This run uses the ASAP7 PDK with modified .lib files. The gates' delay, capacitance and power values were changed, so the results differ from those of the original ASAP7. The other PDK files (.lef, .gds, wire RC) are unchanged.

<file path="src/rtl/blit_pkg.sv">
// Shared definitions for the sprite blitter: operation modes, FSM encoding
// and default screen geometry.
package blit_pkg;

  localparam logic [1:0] MODE_DRAW  = 2'b00;
  localparam logic [1:0] MODE_ERASE = 2'b01;
  localparam logic [1:0] MODE_MOVE  = 2'b10;

  localparam int DEF_SCREEN_W = 160;
  localparam int DEF_SCREEN_H = 120;

  typedef enum logic [1:0] {
    ST_IDLE   = 2'd0,
    ST_ERASE  = 2'd1,
    ST_DRAW   = 2'd2,
    ST_FINISH = 2'd3
  } state_e;

  // Counter width that stays legal for a dimension of 1.
  function automatic int cnt_width(input int n);
    return (n > 1) ? $clog2(n) : 1;
  endfunction

endpackage

</file>
<file path="src/rtl/scan_counter_2d.sv">
// Raster scan counter for one sprite pass: cx runs fastest, both wrap to 0
// after (SPR_W-1, SPR_H-1).
module scan_counter_2d
  import blit_pkg::*;
#(
  parameter int SPR_W = 21,
  parameter int SPR_H = 21,
  parameter int CX_W  = cnt_width(SPR_W),
  parameter int CY_W  = cnt_width(SPR_H)
) (
  input  logic            clock,
  input  logic            reset,
  input  logic            clear,
  input  logic            en,
  output logic [CX_W-1:0] cx,
  output logic [CY_W-1:0] cy,
  output logic            last
);

  localparam logic [CX_W-1:0] CX_MAX = CX_W'(SPR_W - 1);
  localparam logic [CY_W-1:0] CY_MAX = CY_W'(SPR_H - 1);

  logic [CX_W-1:0] cx_q, cx_d;
  logic [CY_W-1:0] cy_q, cy_d;

  always_comb begin
    cx_d = cx_q;
    cy_d = cy_q;
    if (clear) begin
      cx_d = '0;
      cy_d = '0;
    end else if (en) begin
      if (cx_q == CX_MAX) begin
        cx_d = '0;
        cy_d = (cy_q == CY_MAX) ? '0 : cy_q + 1'b1;
      end else begin
        cx_d = cx_q + 1'b1;
      end
    end
  end

  always_ff @(posedge clock) begin
    if (reset) begin
      cx_q <= '0;
      cy_q <= '0;
    end else begin
      cx_q <= cx_d;
      cy_q <= cy_d;
    end
  end

  assign cx   = cx_q;
  assign cy   = cy_q;
  assign last = (cx_q == CX_MAX) && (cy_q == CY_MAX);

endmodule

</file>
<file path="src/rtl/sprite_blitter.sv">
// Rectangular sprite draw/erase/move engine streaming one clipped pixel per
// clock to the VGA adapter, with a start/busy/done handshake.
module sprite_blitter
  import blit_pkg::*;
#(
  parameter int               X_W       = 8,
  parameter int               Y_W       = 7,
  parameter int               COL_W     = 3,
  parameter int               SPR_W     = 21,
  parameter int               SPR_H     = 21,
  parameter int               SCREEN_W  = DEF_SCREEN_W,
  parameter int               SCREEN_H  = DEF_SCREEN_H,
  parameter logic [COL_W-1:0] BG_COLOUR = '0
) (
  input  logic                 clock,
  input  logic                 reset,
  input  logic                 start,
  input  logic [1:0]           mode,
  input  logic [X_W+Y_W-1:0]   new_coord,
  input  logic [X_W+Y_W-1:0]   old_coord,
  input  logic [COL_W-1:0]     fg_colour,
  output logic [X_W-1:0]       x,
  output logic [Y_W-1:0]       y,
  output logic [COL_W-1:0]     colour,
  output logic                 plot,
  output logic                 busy,
  output logic                 done
);

  localparam int CX_W = cnt_width(SPR_W);
  localparam int CY_W = cnt_width(SPR_H);
  localparam logic [X_W:0] SCR_W_L = (X_W + 1)'(SCREEN_W);
  localparam logic [Y_W:0] SCR_H_L = (Y_W + 1)'(SCREEN_H);

  state_e state_q, state_d;
  logic [1:0]         mode_q, mode_d;
  logic [X_W+Y_W-1:0] new_q, new_d, old_q, old_d;
  logic [COL_W-1:0]   fg_q, fg_d, colour_q, colour_d;
  logic [X_W-1:0]     x_q, x_d;
  logic [Y_W-1:0]     y_q, y_d;
  logic               plot_q, plot_d, busy_q, busy_d, done_q, done_d;

  logic [CX_W-1:0]    cx;
  logic [CY_W-1:0]    cy;
  logic               last;
  logic               accept, in_pass, in_range;
  logic [X_W+Y_W-1:0] base;
  logic [X_W:0]       sum_x;
  logic [Y_W:0]       sum_y;

  assign accept  = (state_q == ST_IDLE) && start;
  assign in_pass = (state_q == ST_ERASE) || (state_q == ST_DRAW);

  scan_counter_2d #(
    .SPR_W (SPR_W),
    .SPR_H (SPR_H),
    .CX_W  (CX_W),
    .CY_W  (CY_W)
  ) u_scan (
    .clock (clock),
    .reset (reset),
    .clear (state_q == ST_IDLE),
    .en    (in_pass),
    .cx    (cx),
    .cy    (cy),
    .last  (last)
  );

  // Only the erase half of a move uses the old position.
  assign base  = (state_q == ST_ERASE && mode_q == MODE_MOVE) ? old_q : new_q;
  assign sum_x = {1'b0, base[X_W+Y_W-1:Y_W]} + (X_W + 1)'(cx);
  assign sum_y = {1'b0, base[Y_W-1:0]} + (Y_W + 1)'(cy);
  assign in_range = !sum_x[X_W] && !sum_y[Y_W] &&
                    (sum_x < SCR_W_L) && (sum_y < SCR_H_L);

  always_ff @(posedge clock) begin
    if (reset) begin
      state_q  <= ST_IDLE;
      mode_q   <= MODE_DRAW;
      new_q    <= '0;
      old_q    <= '0;
      fg_q     <= '0;
      x_q      <= '0;
      y_q      <= '0;
      colour_q <= '0;
      plot_q   <= 1'b0;
      busy_q   <= 1'b0;
      done_q   <= 1'b0;
    end else begin
      state_q  <= state_d;
      mode_q   <= mode_d;
      new_q    <= new_d;
      old_q    <= old_d;
      fg_q     <= fg_d;
      x_q      <= x_d;
      y_q      <= y_d;
      colour_q <= colour_d;
      plot_q   <= plot_d;
      busy_q   <= busy_d;
      done_q   <= done_d;
    end
  end

  always_comb begin
    state_d = state_q;
    case (state_q)
      ST_IDLE:
        if (start)
          state_d = (mode == MODE_ERASE || mode == MODE_MOVE) ? ST_ERASE : ST_DRAW;
      ST_ERASE:
        if (last) state_d = (mode_q == MODE_MOVE) ? ST_DRAW : ST_FINISH;
      ST_DRAW:
        if (last) state_d = ST_FINISH;
      default:
        state_d = ST_IDLE;
    endcase
  end

  always_comb begin
    mode_d   = mode_q;
    new_d    = new_q;
    old_d    = old_q;
    fg_d     = fg_q;
    x_d      = x_q;
    y_d      = y_q;
    colour_d = colour_q;
    plot_d   = 1'b0;
    busy_d   = busy_q;
    done_d   = 1'b0;
    case (state_q)
      ST_IDLE: begin
        busy_d = accept;
        if (accept) begin
          mode_d = mode;
          new_d  = new_coord;
          old_d  = old_coord;
          fg_d   = fg_colour;
        end
      end
      ST_ERASE, ST_DRAW: begin
        busy_d = 1'b1;
        x_d    = sum_x[X_W-1:0];
        y_d    = sum_y[Y_W-1:0];
        plot_d = in_range;
        if (in_range) colour_d = (state_q == ST_ERASE) ? BG_COLOUR : fg_q;
      end
      default: begin
        busy_d = 1'b0;
        done_d = 1'b1;
      end
    endcase
  end

  assign x      = x_q;
  assign y      = y_q;
  assign colour = colour_q;
  assign plot   = plot_q;
  assign busy   = busy_q;
  assign done   = done_q;

endmodule

</file>
<file path="config.mk">
export PLATFORM = asap7
export DESIGN_NAME = sprite_blitter
export DESIGN_NICKNAME = d
export VERILOG_FILES = /design/src/rtl/blit_pkg.sv /design/src/rtl/scan_counter_2d.sv /design/src/rtl/sprite_blitter.sv
export SDC_FILE = /design/constraint.sdc
export NUM_CORES = 1
export LEC_CHECK = 0
export ABC_AREA = 1
export BUFFER_PORTS_ARGS = -buffer_cell BUFx2_ASAP7_75t_R
export CORE_ASPECT_RATIO = 2
export CORE_MARGIN = 0.75
export CORE_UTILIZATION = 53
export CORNER = TC
export DETAILED_ROUTE_END_ITERATION = 6
export HOLD_SLACK_MARGIN = 6.0
export PLACE_DENSITY = 0.9
export SYNTH_ARGS = -nofsm -noshare
export SYNTH_HDL_FRONTEND = slang
export SYNTH_SLANG_ARGS = --single-unit
export TC_NLDM_LIB_FILES = /design/modified/asap7sc7p5t_AO_RVT_TT_nldm_211120.lib /design/modified/asap7sc7p5t_INVBUF_RVT_TT_nldm_220122.lib /design/modified/asap7sc7p5t_OA_RVT_TT_nldm_211120.lib /design/modified/asap7sc7p5t_SIMPLE_RVT_TT_nldm_211120.lib /design/modified/asap7sc7p5t_SEQ_RVT_TT_nldm_220123.lib
export TNS_END_PERCENT = 5
</file>
<file path="constraint.sdc">
# times in ps, capacitances in fF
create_clock -name clock -period 440 [get_ports clock]
set_clock_uncertainty 5 [all_clocks]
set_input_delay 88 -clock clock [delete_from_list [all_inputs] [get_ports clock]]
set_output_delay 88 -clock clock [all_outputs]
set_load 2 [all_outputs]
</file>
<file path="asap7_excerpts/config.mk">
# From asap7/config.mk (excerpt)
# The design's config.mk overrides what is set with ?=.
export DONT_USE_CELLS          = *x1p*_ASAP7* *xp*_ASAP7*
export DONT_USE_CELLS          += SDF* ICG*
export PLACE_DENSITY ?= 0.60
export MIN_ROUTING_LAYER       ?= M2
export MIN_CLK_ROUTING_LAYER   ?= M4
export MAX_ROUTING_LAYER       ?= M7
</file>
<file path="asap7_excerpts/tech.lef">
# From asap7/lef/asap7_tech_1x_201209.lef (excerpt)
LAYER M1
  TYPE ROUTING ;
  DIRECTION VERTICAL ;
  PITCH 0.036 ;
  WIDTH 0.018 ;
END M1
LAYER M2
  TYPE ROUTING ;
  DIRECTION HORIZONTAL ;
  WIDTH 0.018 ;
  PITCH 0.045 0.036 ;
END M2
LAYER M3
  TYPE ROUTING ;
  DIRECTION VERTICAL ;
  PITCH 0.036 ;
  WIDTH 0.018 ;
END M3
LAYER M4
  TYPE ROUTING ;
  DIRECTION HORIZONTAL ;
  PITCH 0.048 ;
  WIDTH 0.024 ;
END M4
LAYER M5
  TYPE ROUTING ;
  DIRECTION VERTICAL ;
  PITCH 0.048 ;
  WIDTH 0.024 ;
END M5
LAYER M6
  TYPE ROUTING ;
  DIRECTION HORIZONTAL ;
  PITCH 0.064 ;
  WIDTH 0.032 ;
END M6
LAYER M7
  TYPE ROUTING ;
  DIRECTION VERTICAL ;
  PITCH 0.064 ;
  WIDTH 0.032 ;
  TYPE ROUTING ;
  DIRECTION VERTICAL ;
END M7
# From asap7/lef/asap7sc7p5t_28_R_1x_220121a.lef (excerpt)
SITE asap7sc7p5t
  CLASS CORE ;
  SIZE 0.054 BY 0.270 ;
END asap7sc7p5t
</file>
<file path="asap7_excerpts/setRC.tcl">
# From asap7/setRC.tcl (excerpt)
# Resistance in kohm and capacitance in fF, per um of wire. Final timing uses extracted values instead.
set_layer_rc -layer M2 -resistance 4.62311E-02 -capacitance 1.84542E-01
set_layer_rc -layer M3 -resistance 3.63251E-02 -capacitance 1.53955E-01
set_layer_rc -layer M4 -resistance 2.03083E-02 -capacitance 1.89434E-01
set_layer_rc -layer M5 -resistance 1.93005E-02 -capacitance 1.71593E-01
set_layer_rc -layer M6 -resistance 1.18619E-02 -capacitance 1.76146E-01
set_layer_rc -layer M7 -resistance 1.25311E-02 -capacitance 1.47030E-01
set_wire_rc -signal -resistance 3.23151E-02 -capacitance 1.73323E-01
set_wire_rc -clock -resistance 5.13971E-02 -capacitance 1.44549E-01
</file>
<file path="asap7_excerpts/modified/cells.lib">
/* modified .lib (not the original values) */
/* An excerpt, not the whole library; the values are the modified ones that the flow read. It holds,
   for a selection of cell families, the type with the most total area after synthesis of run 1.
   Some cells of the worst setup path after layout of run 1 are included. Some of that path's arcs
   have their delay table, with only the index points near the path's slews and loads. Of an arc's
   conditions, only those that set its delay on the path are kept. The other tables are samples, cut
   to their first index points. All files have the units and conditions of the first. Other cells,
   attributes and tables are omitted. */
/* /design/modified/asap7sc7p5t_AO_RVT_TT_nldm_211120.lib (modified) */
library (asap7sc7p5t_AO_RVT_TT_nldm_211120) {
  delay_model : table_lookup;
  capacitive_load_unit (1,ff);
  leakage_power_unit : "1pW";
  time_unit : "1ps";
  voltage_unit : "1V";
  nom_voltage : 0.7;
  lu_table_template (delay_template_7x7_x1) {
    variable_1 : input_net_transition;
    variable_2 : total_output_net_capacitance;
  }
  cell (AO21x1_ASAP7_75t_R) {
    area : 0.08748;
    leakage_power () {
      value : 123.76;
    }
    pin (Y) {
      direction : output;
      function : "(A1 * A2) + (B)";
      timing () {
        related_pin : "A1";
        timing_sense : positive_unate;
        timing_type : combinational;
        cell_rise (delay_template_7x7_x1) {
          index_1 ("5, 10");
          index_2 ("0.72, 1.44, 2.88");
          values ( \
            "17.6699, 21.1381, 27.4401", \
            "18.844, 22.3105, 28.6067" \
          );
        }
      }
    }
    pin (A1) {
      direction : input;
      capacitance : 0.617188;
      rise_capacitance : 0.617188;
      fall_capacitance : 0.607702;
    }
    pin (A2) {
      direction : input;
      capacitance : 0.632722;
      rise_capacitance : 0.632722;
      fall_capacitance : 0.632267;
    }
    pin (B) {
      direction : input;
      capacitance : 0.633518;
      rise_capacitance : 0.626606;
      fall_capacitance : 0.633518;
    }
  }
}
/* /design/modified/asap7sc7p5t_INVBUF_RVT_TT_nldm_220122.lib (modified) */
library (asap7sc7p5t_INVBUF_RVT_TT_nldm_211120) {
  lu_table_template (delay_template_7x7_x1) {
    variable_1 : input_net_transition;
    variable_2 : total_output_net_capacitance;
  }
  cell (BUFx2_ASAP7_75t_R) {
    area : 0.0729;
    leakage_power () {
      value : 236.017;
    }
    pin (Y) {
      direction : output;
      function : "A";
      timing () {
        related_pin : "A";
        timing_sense : positive_unate;
        timing_type : combinational;
        cell_rise (delay_template_7x7_x1) {
          index_1 ("5, 10");
          index_2 ("1.44, 2.88");
          values ( \
            "23.3092, 27.8728", \
            "25.756, 30.2237" \
          );
        }
      }
    }
    pin (A) {
      direction : input;
      capacitance : 0.587707;
      rise_capacitance : 0.587707;
      fall_capacitance : 0.587653;
    }
  }
  cell (INVx1_ASAP7_75t_R) {
    area : 0.04374;
    leakage_power () {
      value : 66.5064;
    }
    pin (Y) {
      direction : output;
      function : "!A";
      timing () {
        related_pin : "A";
        timing_sense : negative_unate;
        timing_type : combinational;
        cell_fall (delay_template_7x7_x1) {
          index_1 ("5, 10, 20, 40, 80");
          index_2 ("1.44, 2.88");
          values ( \
            "6.54905, 10.2009", \
            "7.92449, 11.5727", \
            "10.432, 14.3533", \
            "13.9016, 19.1749", \
            "18.5, 25.8933" \
          );
        }
      }
    }
    pin (A) {
      direction : input;
      capacitance : 0.626127;
      rise_capacitance : 0.626127;
      fall_capacitance : 0.625843;
    }
  }
}
/* /design/modified/asap7sc7p5t_OA_RVT_TT_nldm_211120.lib (modified) */
library (asap7sc7p5t_OA_RVT_TT_nldm_211120) {
  lu_table_template (delay_template_7x7_x1) {
    variable_1 : input_net_transition;
    variable_2 : total_output_net_capacitance;
  }
  power_lut_template (power_template_7x7_x1) {
    variable_1 : input_transition_time;
    variable_2 : total_output_net_capacitance;
  }
  cell (OAI21x1_ASAP7_75t_R) {
    area : 0.11664;
    leakage_power () {
      value : 142.887;
    }
    pin (Y) {
      direction : output;
      function : "(!A1 * !A2) + (!B)";
      timing () {
        related_pin : "A1";
        timing_sense : negative_unate;
        timing_type : combinational;
        cell_rise (delay_template_7x7_x1) {
          index_1 ("5, 10, 20, 40, 80");
          index_2 ("0.72, 1.44, 2.88, 5.76");
          values ( \
            "8.26528, 10.5451, 15.0698, 24.0199", \
            "9.47888, 11.7816, 16.3348, 25.2562", \
            "11.9962, 14.4184, 18.9874, 27.8971", \
            "15.5945, 18.7916, 24.2336, 33.362", \
            "20.5131, 24.7166, 31.9643, 43.5504" \
          );
        }
      }
      internal_power () {
        related_pin : "B";
        when : "(!A1 * A2)";
        rise_power (power_template_7x7_x1) {
          index_1 ("5, 10, 20");
          index_2 ("0.72, 1.44, 2.88");
          values ( \
            "0.350216, 0.353978, 0.360022", \
            "0.340015, 0.346828, 0.349304", \
            "0.335582, 0.337573, 0.345427" \
          );
        }
      }
    }
    pin (A1) {
      direction : input;
      capacitance : 0.990036;
      rise_capacitance : 0.990036;
      fall_capacitance : 0.976375;
    }
    pin (A2) {
      direction : input;
      capacitance : 0.847722;
      rise_capacitance : 0.847722;
      fall_capacitance : 0.847656;
    }
    pin (B) {
      direction : input;
      capacitance : 1.11311;
      rise_capacitance : 1.11121;
      fall_capacitance : 1.11311;
    }
  }
}
/* /design/modified/asap7sc7p5t_SIMPLE_RVT_TT_nldm_211120.lib (modified) */
library (asap7sc7p5t_SIMPLE_RVT_TT_nldm_211120) {
  lu_table_template (delay_template_7x7_x1) {
    variable_1 : input_net_transition;
    variable_2 : total_output_net_capacitance;
  }
  power_lut_template (power_template_7x7_x1) {
    variable_1 : input_transition_time;
    variable_2 : total_output_net_capacitance;
  }
  cell (AND2x2_ASAP7_75t_R) {
    area : 0.08748;
    leakage_power () {
      value : 178.245;
    }
    pin (Y) {
      direction : output;
      function : "(A * B)";
      timing () {
        related_pin : "A";
        timing_sense : positive_unate;
        timing_type : combinational;
        cell_rise (delay_template_7x7_x1) {
          index_1 ("5, 10, 20");
          index_2 ("1.44, 2.88");
          values ( \
            "15.1086, 17.8946", \
            "16.0504, 18.828", \
            "17.8454, 20.6182" \
          );
        }
      }
    }
    pin (A) {
      direction : input;
      capacitance : 0.531659;
      rise_capacitance : 0.531659;
      fall_capacitance : 0.517113;
    }
    pin (B) {
      direction : input;
      capacitance : 0.578954;
      rise_capacitance : 0.578627;
      fall_capacitance : 0.578954;
    }
  }
  cell (FAx1_ASAP7_75t_R) {
    area : 0.20412;
    leakage_power () {
      value : 207.945;
    }
    pin (CON) {
      direction : output;
      function : "(!A * !B) + (!A * !CI) + (!B * !CI)";
      timing () {
        related_pin : "CI";
        timing_sense : negative_unate;
        timing_type : combinational;
        when : "(!A * B)";
        cell_rise (delay_template_7x7_x1) {
          index_1 ("5, 10, 20");
          index_2 ("0.72, 1.44");
          values ( \
            "21.8645, 28.7434", \
            "23.6853, 30.5356", \
            "27.2466, 34.1997" \
          );
        }
      }
    }
    pin (SN) {
      direction : output;
      function : "(A * B * !CI) + (A * !B * CI) + (!A * B * CI) + (!A * !B * !CI)";
    }
    pin (A) {
      direction : input;
      capacitance : 2.39332;
      rise_capacitance : 2.38851;
      fall_capacitance : 2.39332;
    }
    pin (B) {
      direction : input;
      capacitance : 2.61569;
      rise_capacitance : 2.61458;
      fall_capacitance : 2.61569;
    }
    pin (CI) {
      direction : input;
      capacitance : 1.95774;
      rise_capacitance : 1.95491;
      fall_capacitance : 1.95774;
    }
  }
  cell (NAND2x1_ASAP7_75t_R) {
    area : 0.08748;
    leakage_power () {
      value : 131.379;
    }
    pin (Y) {
      direction : output;
      function : "(!A) + (!B)";
      timing () {
        related_pin : "B";
        timing_sense : negative_unate;
        timing_type : combinational;
        cell_fall (delay_template_7x7_x1) {
          index_1 ("10, 20");
          index_2 ("0.72, 1.44, 2.88");
          values ( \
            "6.27067, 7.91136, 11.0992", \
            "7.86617, 10.0938, 13.6642" \
          );
        }
      }
      internal_power () {
        related_pin : "B";
        rise_power (power_template_7x7_x1) {
          index_1 ("5, 10");
          index_2 ("0.72, 1.44");
          values ( \
            "0.248186, 0.258058", \
            "0.238422, 0.246157" \
          );
        }
      }
    }
    pin (A) {
      direction : input;
      capacitance : 1.109;
      rise_capacitance : 1.109;
      fall_capacitance : 1.06845;
    }
    pin (B) {
      direction : input;
      capacitance : 1.10917;
      rise_capacitance : 1.1075;
      fall_capacitance : 1.10917;
    }
  }
  cell (NOR2x1_ASAP7_75t_R) {
    area : 0.08748;
    leakage_power () {
      value : 97.6547;
    }
    pin (Y) {
      direction : output;
      function : "(!A * !B)";
    }
    pin (A) {
      direction : input;
      capacitance : 1.15156;
      rise_capacitance : 1.1083;
      fall_capacitance : 1.15156;
    }
    pin (B) {
      direction : input;
      capacitance : 1.16976;
      rise_capacitance : 1.16976;
      fall_capacitance : 1.16692;
    }
  }
  cell (NOR2x2_ASAP7_75t_R) {
    area : 0.1458;
    pin (Y) {
      direction : output;
      function : "(!A * !B)";
      timing () {
        related_pin : "B";
        timing_sense : negative_unate;
        timing_type : combinational;
        cell_rise (delay_template_7x7_x1) {
          index_1 ("20, 40, 80");
          index_2 ("1.44, 2.88, 5.76");
          values ( \
            "10.3154, 13.2883, 18.0838", \
            "13.1328, 17.0114, 23.1977", \
            "16.6925, 22.0211, 30.4351" \
          );
        }
      }
    }
    pin (A) {
      direction : input;
      capacitance : 2.22041;
      rise_capacitance : 2.14204;
      fall_capacitance : 2.22041;
    }
    pin (B) {
      direction : input;
      capacitance : 2.35845;
      rise_capacitance : 2.35845;
      fall_capacitance : 2.35005;
    }
  }
  cell (OR3x1_ASAP7_75t_R) {
    area : 0.08748;
    leakage_power () {
      value : 168.925;
    }
    pin (Y) {
      direction : output;
      function : "(A) + (B) + (C)";
      timing () {
        related_pin : "A";
        timing_sense : positive_unate;
        timing_type : combinational;
        cell_rise (delay_template_7x7_x1) {
          index_1 ("5, 10, 20");
          index_2 ("0.72, 1.44");
          values ( \
            "12.6395, 15.5467", \
            "14.2314, 17.1332", \
            "16.9626, 19.8714" \
          );
        }
      }
    }
    pin (A) {
      direction : input;
      capacitance : 0.727556;
      rise_capacitance : 0.727556;
      fall_capacitance : 0.724977;
    }
    pin (B) {
      direction : input;
      capacitance : 0.680266;
      rise_capacitance : 0.666344;
      fall_capacitance : 0.680266;
    }
    pin (C) {
      direction : input;
      capacitance : 0.680618;
      rise_capacitance : 0.665397;
      fall_capacitance : 0.680618;
    }
  }
  cell (XOR2x2_ASAP7_75t_R) {
    area : 0.16038;
    leakage_power () {
      value : 234.509;
    }
    pin (Y) {
      direction : output;
      function : "(A * !B) + (!A * B)";
      timing () {
        related_pin : "A";
        timing_sense : positive_unate;
        timing_type : combinational;
        when : "!B";
        cell_rise (delay_template_7x7_x1) {
          index_1 ("5, 10, 20");
          index_2 ("1.44, 2.88");
          values ( \
            "28.4447, 33.2688", \
            "29.9343, 34.7551", \
            "32.6963, 37.4946" \
          );
        }
      }
    }
    pin (A) {
      direction : input;
      capacitance : 0.865587;
      rise_capacitance : 0.788798;
      fall_capacitance : 0.865587;
    }
    pin (B) {
      direction : input;
      capacitance : 0.913709;
      rise_capacitance : 0.913709;
      fall_capacitance : 0.906477;
    }
  }
}
/* /design/modified/asap7sc7p5t_SEQ_RVT_TT_nldm_220123.lib (modified) */
library (asap7sc7p5t_SEQ_RVT_TT_nldm_220123) {
  lu_table_template (delay_template_7x7) {
    variable_1 : input_net_transition;
    variable_2 : total_output_net_capacitance;
  }
  power_lut_template (passive_power_template_7x1) {
    variable_1 : input_transition_time;
  }
  cell (DFFHQNx1_ASAP7_75t_R) {
    area : 0.2916;
    leakage_power () {
      value : 358.39;
    }
    pin (QN) {
      direction : output;
      function : "IQN";
    }
    pin (CLK) {
      direction : input;
      capacitance : 0.43201;
      rise_capacitance : 0.431765;
      fall_capacitance : 0.43201;
      internal_power () {
        when : "(!D * !QN)";
        fall_power (passive_power_template_7x1) {
          index_1 ("5, 10, 20");
          values ( \
            "0.539407, 0.536181, 0.530636" \
          );
        }
      }
    }
    pin (D) {
      direction : input;
      capacitance : 0.508528;
      rise_capacitance : 0.508528;
      fall_capacitance : 0.505692;
    }
    ff (IQN,IQNN) {
      clocked_on : "CLK";
      next_state : "!D";
    }
  }
  cell (DFFHQNx2_ASAP7_75t_R) {
    area : 0.30618;
    pin (QN) {
      direction : output;
      function : "IQN";
      timing () {
        related_pin : "CLK";
        timing_sense : non_unate;
        timing_type : rising_edge;
        cell_fall (delay_template_7x7) {
          index_1 ("10, 20");
          index_2 ("2.88, 5.76");
          values ( \
            "86.7528, 99.3449", \
            "91.1894, 103.776" \
          );
        }
      }
    }
    pin (CLK) {
      direction : input;
      capacitance : 0.432122;
      rise_capacitance : 0.432122;
      fall_capacitance : 0.43181;
    }
    pin (D) {
      direction : input;
      capacitance : 0.508716;
      rise_capacitance : 0.508716;
      fall_capacitance : 0.505845;
    }
    ff (IQN,IQNN) {
      clocked_on : "CLK";
      next_state : "!D";
    }
  }
}
</file>
(results with the modified .lib)
# --- Cells and area after synthesis of run 1, for the excerpt's cell types ---
synth_cells_by_type:
  columns: ["lib_cell", "count", "area_um2"]
  rows:
  - ["DFFHQNx1", 68, 19.829]
  - ["NAND2x1", 75, 6.561]
  - ["OAI21x1", 50, 5.832]
  - ["INVx1", 101, 4.418]
  - ["BUFx2", 53, 3.864]
  - ["AO21x1", 41, 3.587]
  - ["NOR2x1", 29, 2.537]
  - ["AND2x2", 19, 1.662]
  - ["XOR2x2", 7, 1.123]
  - ["NOR2x2", 7, 1.021]
  - ["FAx1", 1, 0.204]
  - ["OR3x1", 2, 0.175]
  - ["types not in the excerpt (21)", 107, 13.078]
  - ["all cells", 560, 63.890]

# --- Slew, load and delay along the final worst setup path of run 1 ---
# Loads are pin plus wire capacitance. Wire resistance can move a delay away from a plain table lookup.
layout_path_start:
  path_kind: "register -> register"
  launch_clk_at_ps: 92.7
layout_arcs:
  columns: ["lib_cell", "pins", "edges", "input_wire_delay_ps", "input_slew_ps", "fanout", "load_fF", "cell_delay_ps"]
  rows:
  - ["DFFHQNx2", "CLK->QN", "rise->fall", 0.0, 17.5, 4, 5.60, 101.8]
  - ["INVx3", "A->Y", "fall->rise", 0.3, 54.5, 5, 5.45, 19.7]
  - ["NAND2x2", "B->Y", "rise->fall", 0.4, 23.5, 13, 15.16, 23.7]
  - ["OAI21x1", "A1->Y", "fall->rise", 3.0, 51.4, 1, 0.83, 17.5]
  - ["INVx1", "A->Y", "rise->fall", 0.1, 19.5, 2, 2.53, 13.1]
  - ["OAI21x1", "A1->Y", "fall->rise", 0.2, 16.9, 2, 2.21, 16.0]
  - ["INVx1", "A->Y", "rise->fall", 0.2, 22.5, 1, 2.05, 12.5]
  - ["FAx1", "CI->CON", "fall->rise", 0.1, 15.0, 1, 0.74, 25.6]
  - ["INVx1", "A->Y", "rise->fall", 0.0, 44.3, 2, 2.87, 19.7]
  - ["NAND3x1", "C->Y", "fall->rise", 0.2, 22.9, 3, 3.90, 25.8]
  - ["NOR2x1", "B->Y", "rise->fall", 0.8, 37.1, 2, 1.90, 17.3]
  - ["OAI21x1", "A2->Y", "fall->rise", 0.1, 18.7, 2, 2.12, 15.6]
  - ["OAI21x1", "A2->Y", "rise->fall", 0.1, 23.0, 1, 1.24, 10.6]
  - ["NOR2x1", "B->Y", "fall->rise", 0.1, 19.9, 4, 3.96, 21.4]
  - ["OAI21x1", "B->Y", "rise->fall", 0.2, 33.5, 3, 2.95, 18.6]
  - ["OAI21x1", "A2->Y", "fall->rise", 0.3, 22.6, 1, 1.20, 13.4]
  - ["NAND2x1", "B->Y", "rise->fall", 0.1, 15.8, 1, 2.44, 11.5]
  - ["NOR2x2", "B->Y", "fall->rise", 0.2, 26.3, 1, 0.63, 9.4]
layout_capture:
  arrival_time_ps: 492.3
  required_time_ps: 512.1
  slack_ps: 19.8

(results with the modified .lib)
==> out/metrics.yaml, run 1 <==
worst_setup_path:
  rrSetupSlack_ps: 20
  r2r_cells: 17
  cp-start-kind: "flip-flop"
  critical_path.top_delay_family: "simple AND/OR/NAND/NOR gates"
  cp.arrival_ps: 492
  critPathMostFrequentCell: "OAI21x1"
  crit_slowest_cell: "DFFHQNx2"
  cp_num_buf_inv: 4
  cp_cell_sequence: "INVx3, NAND2x2, OAI21x1, INVx1, OAI21x1, INVx1, FAx1, INVx1, NAND3x1, NOR2x1, OAI21x1, OAI21x1, NOR2x1, OAI21x1, OAI21x1, NAND2x1, NOR2x2"
  worstSetupPathType: "reg -> reg"
  crit_path_end_kind: "flip-flop"
  cp.depth: 17
  cp_data_required_time_ps: 512
  worst-path-max-fanout: 13
  slowest_delay_ps: 102
detailed_routing:
  drt-initial-drc-count: 41
  postRouteAntennaNets: 0
  wl_m3_um: 623
  routed_wl_um: 1060
  routedLengthm2_um: 342
  drt_first_pass_iters: 2
  dr_total_vias: 4141
  drc_errors: 0
  viasPerCell: 5.874
  avgRoutedWirePerCell_um: 1.504
  dr_wl_m4_um: 54
  top_layer_used: "M5"
placed_design:
  io_buffers: 58
  routabilityCongestion: 0.5189
  hpwl_um: 883.7
  dpl_cell_area_um2: 67.80
die:
  die_x_um: 9.263
  die_area_um2: 157.7
  start_util_pct: 53.76
  io_pins: 59
  rows: 57
  dieHeight_um: 17.03
  core_um2: 118.8
logic_synthesis:
  yosysWarnings: 1
  ys_ff_latch: 68
  synth.avg_cell_area_um2: 0.1141
  ys_seq_area_share_pct: 31.04
  syn-cell-area_um2: 63.89
  syn_inst: 560
  synth_top_flop_cell: "DFFHQNx1"
  netlist_top_cells_area: "DFFHQNx1, NAND2x1, OAI21x1, INVx1, OA211x2"
  synth.top_cell.area_share_pct: 31.04
  async_flop_share_pct: 0
  syn_nets: 599
  ys_types: 33
  synth_top_cell_by_area: "DFFHQNx1"
cts:
  cts_made_buffers: 9
  cts_buffer_depth: 2
  cts_root_buf: "BUFx4"
  cts-hold-fix-buffers: 0
  cts_tree: "built"
  h-tree-depth: 3
  clock_latency_ps: 94
  clkSinkCount: 68
  path_clk_slew_ps: 18
finish:
  drive_gt1_share_pct: 31.13
  syn2layout_area_growth_pct: 10.66
  nFillCells: 604
  fin_nets: 625
  mostFrequentLayoutCell: "INVx1"
  layout_common_cells: "INVx1, NAND2x1, DFFHQNx1, BUFx2, OAI21x1"
  n_antenna_cell: 0
  final_core_util_pct: 59.49
  design_area_um2: 70.70
timing:
  relSlewSlack_pct: 60.64
  finalSetupViolations: 0
  fin_crit_sh_pct: 95.51
  worst_pin_slew_ps: 125.9
  hold_viol: 0
  rsz0062_at_grt: "false"
  final.setup.tns_ps: 0
  min_period_ps: 420.2
  slew_violations: 0
  fmax_mhz: 2380
pwr:
  p_clk_share_pct: 17.6
  p_sw_share_pct: 38.70
  p_int_w: 0.0006076
  sequentialPowerShare_pct: 31.1
  comb_power_share_pct: 51.3
  power_switching_w: 0.0003837
  leakage_nw: 82.61
  power_density_mw_per_mm2: 14020
  power_w: 0.0009913
  ir_drop_v: 0.003618
min_path:
  hold_depth: 2
  hold_class: "in -> reg"
outcome:
  status: "completed"
global_route:
  first_global_vias: 4258
  gr-usage-all-layers_pct: 8.851
  grt-ovfl-total: 0
  grt_pass1_wl_um: 1809
  grt_max_degree: 43
job:
  maxCapViolations: 0
cells in the mapped netlist, types with 2 or more instances:
| library cell | instances |
|---|---|
| XOR2x2 | 7 |
| NOR2x2 | 7 |
| NAND3x1 | 10 |
| AND2x2 | 19 |
| AND4x1 | 3 |
| AOI21x1 | 6 |
| BUFx6f | 3 |
| INVx3 | 2 |
| OA211x2 | 37 |
| AO21x1 | 41 |
| DFFHQNx1 | 68 |
| BUFx12f | 2 |
| AND3x1 | 17 |
| OAI21x1 | 50 |
| INVx1 | 101 |
| BUFx2 | 53 |
| NAND2x2 | 7 |
| INVx2 | 3 |
| OA21x2 | 4 |
| NAND2x1 | 75 |
| NOR2x1 | 29 |
| OR3x1 | 2 |
| XNOR2x2 | 2 |
| NOR3x1 | 3 |
per-layer routing:
layer  vias to the layer above  GRT usage, %
M1                        1784             -
M2                        2144         15.25
M3                         171         21.66
M4                          42         2.059
M5                           0         3.456
M6                           0             0
M7                           -             0
through the flow:
step	hold WS, ps	setup slack, ps	cells
floorplan	70.49	5.255	560
global placement	72.68	14.67	685
detailed placement	73.82	1.707	685
CTS	9.276	3.126	701
global route	7.011	0.9529	705
finish	11.71	19.77	705
registers in the layout, summed over array words and instances, names as in the netlist:
register and cells:
u_scan.cy 5, u_scan.cx 5, fg_q 3, colour 3, y 7, new_q 15, busy 1, old_q 15
x 8, mode_q 2, state_q 2, done 1, plot 1
power groups by stage:
stage	Sequential [W]	Combinational, W	Clock [W]
2_1_floorplan	0.000306	0.000479	0
3_3_place_gp	0.000315	0.000497	0
3_5_place_dp	0.000316	0.000505	0
4_1_cts	0.000310	0.000507	0.000175
5_1_grt	0.000312	0.000533	0.000181
6_report	0.000308	0.000509	0.000174
logic make-up (layout without fill, tap and decap cells):
| group | Yosys count | after routing | share of synthesized area [%] |
|---|---|---|---|
| AND/OR/NAND/NOR | 175 | 175 | 27.25 |
| buffers and inverters | 167 | 198 | 15.45 |
| AO/OA/AOI/OAI | 139 | 139 | 23.41 |
| flip-flops | 68 | 68 | 31.04 |
| XOR/XNOR | 10 | 10 | 2.533 |
| adder cells (fa/ha/maj) | 1 | 1 | 0.3195 |
layout make-up:
type                       instances  area [um2]  share of cell area, %
clock buffer                      14       2.318                  3.279
clock inverter                     2      0.1604                 0.2269
inverter                         107       4.855                  6.867
multi-input combinational        325       34.19                  48.36
sequential                        68       19.84                  28.07
tap                              114       3.324                  4.702
timing repair buffer              75       6.007                  8.497
final timing paths:
| kind | start | end |
|---|---|---|
| max | state_q[0] | colour[2] |
| min | mode[0] | mode_q[0] |
| max reg2reg | state_q[0] | colour[2] |
| min reg2reg | u_scan.cy[4] | u_scan.cy[4] |
timing repair:
action | in CTS | in global routing
setup endpoints to repair | 0 | 3
setup buffers | 0 | 4
resized for setup | 0 | 1
Note: power is estimated with default switching activity, not from simulation.
==> run 2: changes to the inputs <==
Settings changed: BUFFER_PORTS_ARGS -buffer_cell BUFx2_ASAP7_75t_R to -buffer_cell BUFx3_ASAP7_75t_R.
(results with the modified .lib)
==> run 2 against run 1 <==
  * Sequential share of layout area is 0.33 points lower
  * Sequential power hardly changed
  * Worst setup slack better by 0.14 ps
  * Final area is 1.2% higher
  * Final cell count is 0.99% higher
  * Clock power is 18% lower
  * Critical endpoint unchanged
==> out/metrics.yaml, run 2 (synthesis results as in run 1) <==
die:
  dieHeight_um: 17.03
  core_um2: 118.8
  die_area_um2: 157.7
  start_util_pct: 53.76
  die_x_um: 9.263
  rows: 57
  io_pins: 59
pwr:
  leakage_nw: 86.01
  p_clk_share_pct: 14.7
  sequentialPowerShare_pct: 31.5
  ir_drop_v: 0.003345
  power_density_mw_per_mm2: 13630
  p_int_w: 0.0005934
  p_sw_share_pct: 39.13
  power_switching_w: 0.0003816
  comb_power_share_pct: 53.8
cts:
  clock_latency_ps: 90
  cts_buffer_depth: 2
  h-tree-depth: 3
  cts_tree: "built"
  clkSinkCount: 68
  cts_made_buffers: 9
  cts_root_buf: "BUFx4"
  path_clk_slew_ps: 31
min_path:
  hold_path_startpoint: "new_coord[0]"
  hold_depth: 2
  hold_class: "in -> reg"
worst_setup_path:
  slowest_delay_ps: 95
  critPathMostFrequentCell: "OAI21x1"
  cp.arrival_ps: 490
  r2r_cells: 16
  crit_path_end_kind: "flip-flop"
  cp-start-kind: "flip-flop"
  crit_slowest_cell: "DFFHQNx1"
  cp.depth: 16
  r2r_start: "mode_q[1]"
  worstSetupPathType: "reg -> reg"
  worst-path-max-fanout: 9
  cp_cell_sequence: "INVx1, NAND2x1, BUFx3, OAI21x1, INVx1, OAI21x1, AND2x2, NAND3x1, NOR2x1, OAI21x1, OAI21x1, NOR2x1, OAI21x1, OAI21x1, NAND2x1, NOR2x2"
  critical_path.top_delay_family: "simple AND/OR/NAND/NOR gates"
  cp_data_required_time_ps: 510
  cp_num_buf_inv: 3
  cp-startpoint: "mode_q[1]"
finish:
  syn2layout_area_growth_pct: 11.98
  mostFrequentLayoutCell: "INVx1"
  fin_nets: 632
  layout_common_cells: "INVx1, NAND2x1, BUFx3, DFFHQNx1, OAI21x1"
  drive_gt1_share_pct: 31.94
  n_antenna_cell: 0
timing:
  min_period_ps: 420.1
  slew_violations: 0
  rsz0062_at_grt: "false"
  finalSetupViolations: 0
  worst_pin_slew_ps: 114.8
  relSlewSlack_pct: 64.11
  hold_viol: 0
  fin_crit_sh_pct: 95.48
  fmax_mhz: 2380
  setup_ws_ps: 19.90
  final.setup.tns_ps: 0
placed_design:
  pre_cts_ws_ps: 4.912
  io_buffers: 58
  routabilityCongestion: 0.5194
  hpwl_um: 869.3
global_route:
  grt-ovfl-total: 0
  gr-usage-all-layers_pct: 8.610
  grt_max_degree: 43
  first_global_vias: 4182
  grt_pass1_wl_um: 1768
job:
  maxCapViolations: 0
detailed_routing:
  drt-initial-drc-count: 45
  dr_total_vias: 4157
  viasPerCell: 5.838
  drt_first_pass_iters: 2
  routed_wl_um: 1053
  avgRoutedWirePerCell_um: 1.479
  postRouteAntennaNets: 0
  drc_errors: 0
outcome:
  status: "completed"
==> run 2: cell types whose count changed in the layout (fill, tap and decap cells not counted), sizes merged <==
cell / change
BUF: +5
INV: +2
==> run 2: cell type report <==
| cell class | count | area, um2 |
|---|---|---|
| Timing Repair Buffer | 82 | 7.348 |
| Inverter | 107 | 4.855 |
| Clock buffer | 12 | 1.677 |
| Clock inverter | 4 | 0.3062 |
| Fill cell | 628 | 47.30 |
| Multi-Input combinational cell | 325 | 34.19 |
| Tap cell | 114 | 3.324 |
| Sequential cell | 68 | 19.84 |
==> run 2: worst paths after layout <==
path,slack [ps],end
max,20,colour[2]
min,12,new_q[0]
max reg2reg,20,colour[2]
min reg2reg,71,colour[0]
==> run 2: per-stage QoR <==
step                cells   power, W  utilization [%]  cell area, um2  hold slack [ps]
floorplan             560  0.0007853                -           63.89            70.49
global route          712   0.001011            60.20           71.54            6.254
finish                712  0.0009751            60.20           71.54            11.75
global placement      684  0.0008225            57.69           68.56            73.20
detailed placement    684  0.0008320            57.69           68.56            73.41
CTS                   701  0.0009710            59.42           70.61            9.030
==> run 2: repair_timing <==
| item | CTS | global route |
|---|---|---|
| gates resized for setup | 0 | 1 |
| hold buffers | 1 | 3 |
| endpoints found under the hold margin | 1 | 3 |
| setup buffers | 0 | 8 |
| setup endpoints to repair | 0 | 3 |
==> run 2: power groups by stage <==
stage	combinational, W	sequential [W]	clock, W
2_1_floorplan	0.000479	0.000306	0
3_3_place_gp	0.000508	0.000315	0
3_5_place_dp	0.000516	0.000317	0
4_1_cts	0.000518	0.000308	0.000145
5_1_grt	0.000549	0.000312	0.000150
6_report	0.000524	0.000308	0.000143
==> run 2: worst register-to-register path: cells and delay by family, from the launching register on <==
family / cells / stage delay, ps
buffers and inverters: 3 / 76
and+or+nand+nor: 7 / 147
DFF: 1 / 95
AOI/OAI and AO/OA: 6 / 84
==> run 2: per-layer routing <==
| layer | global-route usage [%] | vias up | wire, um |
|---|---|---|---|
| M4 | 2.084 | 43 | 50 |
| M1 | - | 1798 | - |
| M6 | 0 | 0 | 0 |
| M7 | 0 | - | 0 |
| M5 | 2.951 | 0 | 39 |
| M3 | 21.64 | 160 | 622 |
| M2 | 14.43 | 2156 | 341 |
==> run 3: changes to the inputs <==
Settings changed: CORE_UTILIZATION 53 to 50, PLACE_DENSITY 0.9 to 0.86, REMOVE_ABC_BUFFERS set to 1.
(results with the modified .lib)
==> run 3 against run 2 <==
  * Via count grew 0.12%
  * Clock power shrank 15%
  * Die area grew 5.3%
  * Hold slack gained 2.0 ps
  * Non-clock buffer count shrank 9
  * Combinational power shrank 2%
  * Wire length shrank 0.47%
  * Largest cell class unchanged
  * Highest routed layer unchanged
==> out/metrics.yaml, run 3 (synthesis results as in run 1) <==
detailed_routing:
  routedLengthm2_um: 329
  top_layer_used: "M5"
  drt_first_pass_iters: 4
  wl_m3_um: 610
  dr_total_vias: 4162
  postRouteAntennaNets: 0
  drt-initial-drc-count: 85
  avgRoutedWirePerCell_um: 1.487
  routed_wl_um: 1048
  viasPerCell: 5.904
  dr_wl_m4_um: 66
  drc_errors: 0
finish:
  drive_gt1_share_pct: 31.07
  syn2layout_area_growth_pct: 10.27
  design_area_um2: 70.45
  multiInputGateArea_um2: 34.19
  layout_common_cells: "INVx1, NAND2x1, BUFx3, DFFHQNx1, OAI21x1"
  nFillCells: 640
  n_antenna_cell: 0
  mostFrequentLayoutCell: "INVx1"
  fin_nets: 623
  seq_area_um2: 19.86
job:
  maxCapViolations: 0
worst_setup_path:
  r2r_cells: 17
  r2r_start: "state_q[1]"
  cp_data_required_time_ps: 508
  critical_path.top_delay_family: "simple AND/OR/NAND/NOR gates"
  cp_num_buf_inv: 4
  worstSetupPathType: "reg -> reg"
  cp-startpoint: "state_q[1]"
  cp.depth: 17
  crit_path_end_kind: "flip-flop"
  slowest_delay_ps: 111
  cp-start-kind: "flip-flop"
  worst-path-max-fanout: 7
  crit_slowest_cell: "DFFHQNx2"
  critPathMostFrequentCell: "OAI21x1"
  cp_cell_sequence: "INVx5, NOR2x2, NAND2x2, NOR2x1, OAI21x1, INVx1, FAx1, INVx1, NAND3x1, NOR2x1, OAI21x1, OAI21x1, NOR2x1, OAI21x1, OAI21x1, INVx1, NOR2x2"
  cp.arrival_ps: 492
  rrSetupSlack_ps: 16
pwr:
  ir_drop_v: 0.003472
  sequentialPowerShare_pct: 32.7
  power_density_mw_per_mm2: 13400
  p_clk_share_pct: 12.8
  comb_power_share_pct: 54.5
  power_switching_w: 0.0003787
  p_sw_share_pct: 40.12
  p_int_w: 0.0005650
  leakage_nw: 82.79
timing:
  hold_viol: 0
  whs_ps: 13.73
  finalSetupViolations: 0
  relSlewSlack_pct: 65.61
  fmax_mhz: 2361
  worst_pin_slew_ps: 110.1
  min_period_ps: 423.5
  slew_violations: 0
  fin_crit_sh_pct: 96.25
placed_design:
  io_buffers: 58
  dpl_cell_area_um2: 68.47
  hpwl_um: 862.3
  routabilityCongestion: 0.5677
die:
  dieHeight_um: 17.49
  die_area_um2: 166.0
  start_util_pct: 51.40
  io_pins: 59
  core_um2: 124.3
  die_x_um: 9.493
  rows: 58
cts:
  cts_made_buffers: 9
  h-tree-depth: 3
  clock_latency_ps: 87
  path_clk_slew_ps: 30
  cts_buffer_depth: 2
  cts_tree: "built"
  clkSinkCount: 68
  cts_root_buf: "BUFx4"
min_path:
  hold_path_startpoint: "old_coord[2]"
  hold_depth: 2
  hold_class: "in -> reg"
global_route:
  grt_max_degree: 43
  grt_pass1_wl_um: 1796
  first_global_vias: 4260
  grt-ovfl-total: 0
  gr-usage-all-layers_pct: 8.320
outcome:
  status: "completed"
[run 3: metrics by stage]
stage               cells  total power [W]  setup slack (ps)  util [%]  TNS [ps]
global route          705        0.0009784           -0.3088     56.67   -0.5646
CTS                   701        0.0009446             8.512     56.38         0
finish                705        0.0009438             16.48     56.67         0
floorplan             500        0.0007364            -32.32         -    -97.47
detailed placement    685        0.0008289             4.766     55.08         0
global placement      685        0.0008196             17.42     55.08         0
[run 3: power groups by stage]
stage               Combinational [W]  Clock [W]  Sequential, W
global route                 0.000538   0.000128       0.000312
CTS                          0.000514   0.000122       0.000308
global placement             0.000504          0       0.000315
floorplan                    0.000423          0       0.000313
detailed placement           0.000513          0       0.000316
finish                       0.000514   0.000121       0.000308
[run 3: final timing paths]
path,end
setup / recovery,colour[1]
hold / removal,old_q[2]
setup reg to reg,colour[1]
hold reg to reg,colour[2]
[run 3: layer usage]
metal / vias up / track usage (%)
M7: - / 0
M6: 0 / 0
M5: 0 / 3.365
M4: 37 / 2.180
M3: 167 / 19.69
M2: 2178 / 14.63
M1: 1780 / -
[run 3: final cells by class]
type / instances / area share, %
Tap cell: 116 / 4.801
Multi-Input combinational cell: 325 / 48.53
Inverter: 107 / 6.892
Clock buffer: 13 / 1.966
Sequential cell: 68 / 28.19
Clock inverter: 3 / 0.3311
Timing Repair Buffer: 73 / 9.292
[run 3: what timing repair did]
action,4_1_cts,5_1_grt
setup buffers,0,3
setup endpoints to repair,0,3
gates resized for setup,0,2
hold buffers,0,1
hold endpoints to repair,0,1
[run 3: worst reg2reg max path: cells and delay by family, from the launching register on]
kind	cells	stage delay, ps
flip-flops	1	111
AO/OA/AOI/OAI	5	73
adder cells (fa/ha/maj)	1	25
AND/OR/NAND/NOR	7	135
buffers and inverters	4	61
